`src/rtl/desp_sched.sv`:
```
// Dispenser scheduler: round-robin grant of one valve among three request channels,
// with pause on supply loss, timed settle, request-drop abort and alarm fault handling.
module desp_sched #(
  parameter int DISP_CYCLES   = 16,
  parameter int SETTLE_CYCLES = 4,
  parameter int PAUSE_TIMEOUT = 64
) (
  input  logic       clk,
  input  logic       reset,
  input  logic [2:0] req,
  input  logic       al_in,
  input  logic       c_in,
  output logic [2:0] gnt,
  output logic       valve,
  output logic       busy,
  output logic       done,
  output logic       abort,
  output logic [1:0] done_id,
  output logic       fault
);

  localparam logic [15:0] DISP_LAST   = 16'(DISP_CYCLES - 1);
  localparam logic [15:0] SETTLE_LAST = 16'(SETTLE_CYCLES - 1);
  localparam logic [15:0] PAUSE_LAST  = 16'(PAUSE_TIMEOUT - 1);

  typedef enum logic [2:0] {
    IDLE     = 3'd0,
    DISPENSE = 3'd1,
    PAUSE    = 3'd2,
    SETTLE   = 3'd3,
    FAULT    = 3'd4
  } state_t;

  state_t      state, state_nxt;
  logic [15:0] dcnt, dcnt_nxt;   // valve-open cycles served; survives PAUSE
  logic [15:0] tcnt, tcnt_nxt;   // per-state timer for PAUSE and SETTLE
  logic [1:0]  ptr, ptr_nxt;     // first channel of the next round-robin search
  logic [1:0]  cur, cur_nxt;
  logic        abt, abt_nxt;
  logic [2:0]  gnt_nxt;
  logic        valve_nxt, busy_nxt, done_nxt, abort_nxt, fault_nxt;
  logic [1:0]  done_id_nxt;
  logic [1:0]  pick;

  function automatic logic [1:0] rr_pick(input logic [2:0] r, input logic [1:0] p);
    logic [2:0] rot;
    logic [1:0] k;
    logic [2:0] s;
    unique case (p)
      2'd1:    rot = {r[0], r[2], r[1]};
      2'd2:    rot = {r[1], r[0], r[2]};
      default: rot = r;
    endcase
    if (rot[0])      k = 2'd0;
    else if (rot[1]) k = 2'd1;
    else             k = 2'd2;
    s = {1'b0, p} + {1'b0, k};
    return (s >= 3'd3) ? 2'(s - 3'd3) : s[1:0];
  endfunction

  function automatic logic [2:0] onehot(input logic [1:0] idx);
    unique case (idx)
      2'd0:    return 3'b001;
      2'd1:    return 3'b010;
      default: return 3'b100;
    endcase
  endfunction

  assign pick = rr_pick(req, ptr);

  always_comb begin
    state_nxt   = state;
    dcnt_nxt    = dcnt;
    tcnt_nxt    = tcnt;
    ptr_nxt     = ptr;
    cur_nxt     = cur;
    abt_nxt     = abt;
    done_nxt    = 1'b0;
    abort_nxt   = 1'b0;
    done_id_nxt = done_id;

    unique case (state)
      IDLE: begin
        if (al_in) begin
          state_nxt = FAULT;
        end else if ((req != 3'b000) && c_in) begin
          state_nxt = DISPENSE;
          cur_nxt   = pick;
          ptr_nxt   = (pick == 2'd2) ? 2'd0 : pick + 2'd1;
          dcnt_nxt  = '0;
          abt_nxt   = 1'b0;
        end
      end
      DISPENSE: begin
        // Request drop outranks supply loss so a simultaneous drop aborts instead of pausing.
        if (al_in) begin
          state_nxt = FAULT;
        end else if (!req[cur]) begin
          state_nxt = SETTLE;
          abt_nxt   = 1'b1;
        end else if (!c_in) begin
          state_nxt = PAUSE;
        end else if (dcnt == DISP_LAST) begin
          state_nxt = SETTLE;
        end else begin
          dcnt_nxt = dcnt + 16'd1;
        end
      end
      PAUSE: begin
        if (al_in) begin
          state_nxt = FAULT;
        end else if (!req[cur]) begin
          state_nxt = SETTLE;
          abt_nxt   = 1'b1;
        end else if (c_in) begin
          state_nxt = DISPENSE;
        end else if (tcnt == PAUSE_LAST) begin
          state_nxt = FAULT;
        end else begin
          tcnt_nxt = tcnt + 16'd1;
        end
      end
      SETTLE: begin
        if (al_in) begin
          state_nxt = FAULT;
        end else if (tcnt == SETTLE_LAST) begin
          state_nxt   = IDLE;
          done_id_nxt = cur;
          done_nxt    = !abt;
          abort_nxt   = abt;
        end else begin
          tcnt_nxt = tcnt + 16'd1;
        end
      end
      FAULT: begin
        if (!al_in && c_in) state_nxt = IDLE;
      end
      default: state_nxt = IDLE;
    endcase

    if (state_nxt != state) tcnt_nxt = '0;

    busy_nxt  = (state_nxt != IDLE);
    valve_nxt = (state_nxt == DISPENSE);
    fault_nxt = (state_nxt == FAULT);
    gnt_nxt   = ((state_nxt == DISPENSE) || (state_nxt == PAUSE) || (state_nxt == SETTLE))
                ? onehot(cur_nxt) : 3'b000;
  end

  always_ff @(posedge clk or negedge reset) begin
    if (!reset) begin
      state   <= IDLE;
      dcnt    <= '0;
      tcnt    <= '0;
      ptr     <= '0;
      cur     <= '0;
      abt     <= 1'b0;
      gnt     <= '0;
      valve   <= 1'b0;
      busy    <= 1'b0;
      done    <= 1'b0;
      abort   <= 1'b0;
      done_id <= '0;
      fault   <= 1'b0;
    end else begin
      state   <= state_nxt;
      dcnt    <= dcnt_nxt;
      tcnt    <= tcnt_nxt;
      ptr     <= ptr_nxt;
      cur     <= cur_nxt;
      abt     <= abt_nxt;
      gnt     <= gnt_nxt;
      valve   <= valve_nxt;
      busy    <= busy_nxt;
      done    <= done_nxt;
      abort   <= abort_nxt;
      done_id <= done_id_nxt;
      fault   <= fault_nxt;
    end
  end

endmodule

```
`config.mk`:
```
export PLATFORM = ihp-sg13g2
export DESIGN_NAME = desp_sched
export DESIGN_NICKNAME = d
export VERILOG_FILES = /design/src/rtl/desp_sched.sv
export SDC_FILE = /design/constraint.sdc
export NUM_CORES = 1
export LEC_CHECK = 0
export BUFFER_PORTS_ARGS = -buffer_cell sg13g2_buf_4
export CAP_MARGIN = 20
export CORE_UTILIZATION = 50
export DETAILED_ROUTE_END_ITERATION = 10
export PLACE_DENSITY = 0.76
export SLEW_MARGIN = 30
export SYNTH_ARGS = -nofsm -noshare
export SYNTH_HDL_FRONTEND = slang
export SYNTH_SLANG_ARGS = --single-unit
```
`constraint.sdc`:
```
create_clock -name clk -period 4.4 [get_ports clk]
set_clock_uncertainty 0.2 [all_clocks]
set_input_delay 0.44 -clock clk [delete_from_list [all_inputs] [get_ports clk]]
set_output_delay 0.44 -clock clk [all_outputs]
set_load 0.03 [all_outputs]
```
==> results of run 1 <==
==> layer usage <==
metal	wire length (um)	up-vias	GRT usage (%)
Metal2	3910	937	16.0
Metal4	191	0	0
Metal1	-	1114	-
Metal3	3190	35	9.13
Metal5	0	-	0
==> power by group through the flow <==
| stage | sequential (uW) | combinational, uW | clock [uW] |
|---|---|---|---|
| after floorplan | 659 | 67.5 | 0 |
| after global placement | 658 | 102 | 0 |
| after detailed placement | 659 | 103 | 0 |
| after CTS | 650 | 104 | 188 |
| after global routing | 652 | 116 | 204 |
| final | 651 | 103 | 181 |
==> Yosys cell counts, types with 5 or more instances <==
cell type	count	area share [%]
a21oi_1	9	1.7
nand4_1	10	2.3
nand3_1	12	2.3
nor3_1	13	2.5
nor2_1	48	7.3
a22oi_1	5	1.1
or4_1	5	1.5
and2_1	12	2.3
inv_1	12	1.4
o21ai_1	6	1.1
nor4_1	11	2.5
xor2_1	9	2.7
dfrbpq_1	49	50
nand2_1	20	3.0
nor2b_1	10	1.9
mux2_1	9	3.4
xnor2_1	15	4.5
nand2b_1	9	1.7
==> worst max-delay path, stage by stage, from the launching register on <==
cell and delay, ns:
dfrbpq_1 0.26, buf_1 0.16, nand2b_1 0.19, nor2_1 0.12, nand4_1 0.26, a221oi_1 0.50, nor2b_1 0.21, mux2_1 0.17
==> layout make-up <==
cell class                      count  share of cell area, %
Inverter                           12                   1.25
Multi-Input combinational cell    222                   43.4
Sequential cell                    49                   45.8
Clock inverter                      7                  0.727
Clock buffer                        9                   2.49
Timing Repair Buffer               30                   6.37
==> sequential cells by signal, summed over array words and instances, names as in the netlist <==
register,count
abort,1
busy,1
state,2
abt,1
fault,1
cur,2
tcnt,16
done,1
valve,1
dcnt,16
gnt,3
done_id,2
ptr,2
==> per-stage QoR <==
stage	instances	cell area [sq um]	power (uW)	hold slack, ns
after floorplan	290	4800	726	0.0375
after global placement	313	5070	760	0.0493
after detailed placement	313	5070	763	0.0524
after CTS	329	5240	942	0.0825
after global routing	329	5240	972	0.112
final	329	5240	935	0.0823
==> final timing paths <==
kind | slack, ns | from | end | cells past startpoint
max | 2.22 | fault | dcnt[9] | 7
min | 0.08 | abt | done | 1
max reg2reg | 2.22 | fault | dcnt[9] | 7
min reg2reg | 0.08 | abt | done | 1
max in group asynchronous | 2.91 | reset | busy | 5
min in group asynchronous | 0.19 | reset | dcnt[7] | 1
==> logic make-up (layout without fill, tap and decap cells) <==
kind of cell | after synthesis | count (layout) | synth area share [%]
AO/OA/AOI/OAI | 24 | 24 | 5.14
XOR/XNOR | 24 | 24 | 7.26
buffers and inverters | 19 | 58 | 2.65
flip-flops | 49 | 49 | 50.0
multiplexers | 10 | 10 | 3.82
AND/OR/NAND/NOR | 164 | 164 | 31.1
==> flow_metrics.tcl, run 1 <==
set metrics [dict create \
    outcome "finished, final reports clean" \
    seq_area_sq_um 2400 \
    rsz0062_at_grt "no" \
    cts_tree "done" \
    syn_area_sq_um 4800 \
    switching_power_uw 177 \
    h-tree-depth 3 \
    setup_viol 0 \
    detail-route-antenna-nets 0 \
    viasPerCell 6.34 \
    synth.distinct_cells 31 \
    power_frac_comb_pct 11.0 \
    intPower_uw 758 \
    cts_setup_buffers 0 \
    layout-drive-gt1-share_pct 8.81 \
    finalCritPeriodShare_pct 49.6 \
    routabilityCongestion 0.444 \
    numCtsBuffers 9 \
    fin_nets 331 \
    fin_setup_tns_ns 0 \
    portBuffers 16 \
    grt-ovfl-total 0 \
    coreArea_sq_um 9210 \
    initial_core_util_pct 52.1 \
    maxCapViolCount 0 \
    cts_resized 0 \
    fmax_mhz 458 \
    pre_cts_ws_ns 2.12 \
    clock_power_share_pct 19.4 \
    grt_max_degree 9 \
    hp-class "flop to flop" \
    finalHoldViolCount 0 \
    yosysWarnings 1 \
    syn_to_final_growth_pct 9.19 \
    p_leak_uw 0.272 \
    cts_hold_buffers 0 \
    fillCellCount 486 \
    critPathKind "flop to flop" \
    ys.flop_type "dfrbpq_1" \
    p_per_area_nw_per_um2 178 \
    avgRoutedWirePerCell_um 22.2 \
    grt_pass1_vias 2141 \
    taps 0 \
    peakVddDrop_mv 1.28 \
    antenna_found_initial 0 \
    clock_latency_ns 0.24 \
    grt_pass1_wl_um 12300 \
    dieArea_sq_um 17700 \
    ctsRootBufferMaster "buf_4" \
    die_w_um 133 \
    postSynthCellCount 290 \
    multi_input_area_sq_um 2270 \
    wirelength_um 7300 \
    final_common_cell "dfrbpq_1" \
    dr_total_vias 2086 \
    synth_fp_nets 297 \
    crit_arrival_ns 2.10 \
    fin_util_pct 56.9 \
    period_minus_slack_ns 2.18 \
    start_kind "flop" \
    seqPwrFrac_pct 69.6 \
    cts.clk_slew.worst_paths_ns 0.06 \
    layout_common_cells "dfrbpq_1, nor2_1, buf_4, nand2_1, inv_1" \
    drc 0 \
    dr.first_iter.drc_count 147 \
    clock-sinks 49 \
    dp_hpwl_um 5470 \
    die_y_um 133 \
    rows 25 \
    drtPass1Iterations 4 \
    seq_area_frac_synth_pct 50.0 \
    tightest_slew_ns 0.511 \
    swShare_pct 18.9 \
    final.setup.worst_slack_ns 2.22 \
    syn_avg_cell_area_sq_um 16.5 \
    antenna_cells 0 \
    drv_slew 0 \
    ys_ff_latch 49 \
    grt_usage_pct 6.06 \
    relSlewSlack_pct 79.6 \
    clock_tree.buffer_depth 2 \
    ios 17 \
    end_kind "flop" \
    critPathRequiredTime_ns 4.32 \
    drv_fanout 0 \
    crit_fanout 8 \
]
Power figures use the tool's default switching activity.
==> run 2: changes to the inputs <==
--- a/config.mk
+++ b/config.mk
@@ -5,6 +5,7 @@
 export SDC_FILE = /design/constraint.sdc
 export NUM_CORES = 1
 export LEC_CHECK = 0
+export ABC_AREA = 1
 export BUFFER_PORTS_ARGS = -buffer_cell sg13g2_buf_4
 export CAP_MARGIN = 20
 export CORE_UTILIZATION = 50
==> constraint.sdc (replaced) <==
create_clock -name clk -period 2.18 [get_ports clk]
set_clock_uncertainty 0.2 [all_clocks]
set_input_delay 0.218 -clock clk [delete_from_list [all_inputs] [get_ports clk]]
set_output_delay 0.218 -clock clk [all_outputs]
set_load 0.03 [all_outputs]
==> run 2 against run 1 <==
Net effect:
- via count is 0.53% higher
- register-to-register slack worse by 1.9 ns
- largest cell class unchanged
- non-clock buffer count is 1 higher
- highest routed layer unchanged
- core utilization hardly changed
- critical path type unchanged
==> flow_metrics.tcl, run 2 <==
set metrics [dict create \
    switching_power_uw 423 \
    start_kind "flop" \
    ctsRootBufferMaster "buf_4" \
    synth_area_leaders "dfrbpq_1, nand2_1, nor2_1" \
    cts_tree "done" \
    postSynthCellCount 314 \
    hp-class "flop to flop" \
    reg2reg_slack_ns 0.36 \
    cp_slowest_cell "dfrbpq_1" \
    rr_startpoint "fault" \
    yosysWarnings 1 \
    critPathRequiredTime_ns 2.10 \
    drc 0 \
    dieArea_sq_um 17500 \
    crit_buf_inv 3 \
    clock_latency_ns 0.24 \
    dr.first_iter.drc_count 97 \
    cts.clk_slew.worst_paths_ns 0.05 \
    end_kind "flop" \
    fmax_mhz 549 \
    layout_common_cells "dfrbpq_1, nand2_1, inv_1, nor2_1, buf_4" \
    clock_tree.buffer_depth 2 \
    whs_path_depth 1 \
    portBuffers 16 \
    avgRoutedWirePerCell_um 20.1 \
    setup_viol 0 \
    critPathKind "flop to flop" \
    r2r_cells 10 \
    synth_fp_nets 321 \
    wirelength_um 7160 \
    antenna_found_initial 0 \
    grt_pass1_vias 2117 \
    die_y_um 132 \
    p_per_area_nw_per_um2 380 \
    ys.flop_type "dfrbpq_1" \
    cts_setup_buffers 0 \
    final_common_cell "dfrbpq_1" \
    drv_fanout 0 \
    rsz0062_at_grt "no" \
    dr_total_vias 2097 \
    worst_path_largest_cell_delay_ns 0.30 \
    numCtsBuffers 9 \
    intPower_uw 1560 \
    finalCritPeriodShare_pct 83.6 \
    crit_fanout 8 \
    hold_start "abt" \
    grt_usage_pct 6.00 \
    coreArea_sq_um 9160 \
    peakVddDrop_mv 3.85 \
    synth.distinct_cells 27 \
    clock-sinks 49 \
    yosys-top-cells-count "dfrbpq_1, nand2_1, inv_1, nor2_1, nor3_1" \
    syn_area_sq_um 4750 \
    synth_top_area_share_pct 50.5 \
    viasPerCell 5.87 \
    antenna_cells 0 \
    routabilityCongestion 0.452 \
    grt_pass1_wl_um 11900 \
    layout-drive-gt1-share_pct 15.7 \
    clock_power_share_pct 18.2 \
    initial_core_util_pct 51.8 \
    taps 0 \
    worstPathCellList "inv_4, nand2_2, inv_2, nand2_1, nor2_1, o21ai_1, nand3_1, xnor2_1, buf_1, nor3_2" \
    syn_to_final_growth_pct 9.78 \
    period_minus_slack_ns 1.82 \
    hold_ws_ns 0.0551 \
    hold-path-endpoint "done" \
    synth_most_common_cell "dfrbpq_1" \
    r2r-end "tcnt[8]" \
    relSlewSlack_pct 85.3 \
    top_regs "dcnt x16, tcnt x16, gnt x3" \
    tightest_slew_ns 0.368 \
    ys_ff_latch 49 \
    detail-route-antenna-nets 0 \
    p_leak_uw 0.269 \
    drv_slew 0 \
    critical-path-top-delay-family "simple AND/OR/NAND/NOR gates" \
    finalHoldViolCount 0 \
    dp_hpwl_um 5500 \
    swShare_pct 21.3 \
    ios 17 \
    fin_nets 359 \
    outcome "finished, final reports clean" \
    syn_avg_cell_area_sq_um 15.1 \
    die_w_um 132 \
    maxCapViolCount 0 \
    crit_arrival_ns 1.74 \
    seqPwrFrac_pct 66.8 \
    rows 25 \
    h-tree-depth 3 \
    fin_setup_tns_ns 0 \
    synth.largest_area_cell "dfrbpq_1" \
    grt-ovfl-total 0 \
    power_frac_comb_pct 14.9 \
    seq_area_frac_synth_pct 50.5 \
    drtPass1Iterations 6 \
    grt_max_degree 9 \
]
-- run 2: cell count changes after synthesis, sizes merged, moves of 4 or more --
cell and change:
nor4 -8, nand2 +30, and2 -10, inv +37
xor2 -8, nor2b -5, or4 -5, nor3 +21
a21oi +8, nand2b -4, nor2 -8, o21ai +5
mux2 -10
-- run 2: cell families after synthesis --
kind of cell           Yosys count  share of synthesized area [%]
buffers and inverters           53                           7.52
flip-flops                      49                           50.5
AND/OR/NAND/NOR                168                           31.9
XOR/XNOR                        14                           4.28
AO/OA/AOI/OAI                   30                           5.80
-- run 2: layout make-up --
type                       count  area, sq um
sequential                    49         2400
multi-input combinational    212         1990
fill                         511         3950
timing repair buffer          31          350
clock buffer                   9          131
inverter                      49          303
clock inverter                 7         38.1
-- run 2: what timing repair did --
action	in CTS	in global routing
hold endpoints to repair	4	0
resized for setup	0	0
hold buffers	1	0
-- run 2: power by group through the flow --
stage	logic, uW	clock network (uW)	registers, uW
after floorplan	203	0	1350
after global placement	288	0	1340
after detailed placement	292	0	1340
after CTS	294	369	1320
after global routing	329	407	1330
final	296	362	1330
-- run 2: worst max path at each step --
stage               startpoint  endpoint  depth (start not counted)
floorplan                fault  tcnt[10]                         10
global route             fault   tcnt[8]                         10
CTS                      fault   tcnt[8]                         10
global placement         fault   tcnt[9]                         10
detailed placement       fault   tcnt[8]                         10
finish                   fault   tcnt[8]                         10
-- run 2: worst register-to-register path: cells and delay by family, from the launching register on --
family | cells | stage delay, ns
buffers and inverters | 3 | 0.40
AND/OR/NAND/NOR | 5 | 0.49
AO/OA/AOI/OAI | 1 | 0.10
flip-flops | 1 | 0.30
XOR/XNOR | 1 | 0.20
-- run 2: routing by layer --
layer   wire length, um  part of all wire, %  GRT usage (%)
Metal5                0                    0              0
Metal4              226                  3.2          0.135
Metal3             2890                   40           8.66
Metal2             4040                   56           16.2
-- run 2: stage by stage --
step	total power (uW)	instance area [sq um]	util, %	setup WS, ns	std cells
2_1_floorplan	1550	4750	-	0.604	314
3_3_place_gp	1630	5030	54.9	0.431	340
3_5_place_dp	1630	5030	54.9	0.404	340
4_1_cts	1990	5210	56.9	0.382	357
5_1_grt	2070	5210	56.9	0.222	357
6_report	1980	5210	56.9	0.358	357
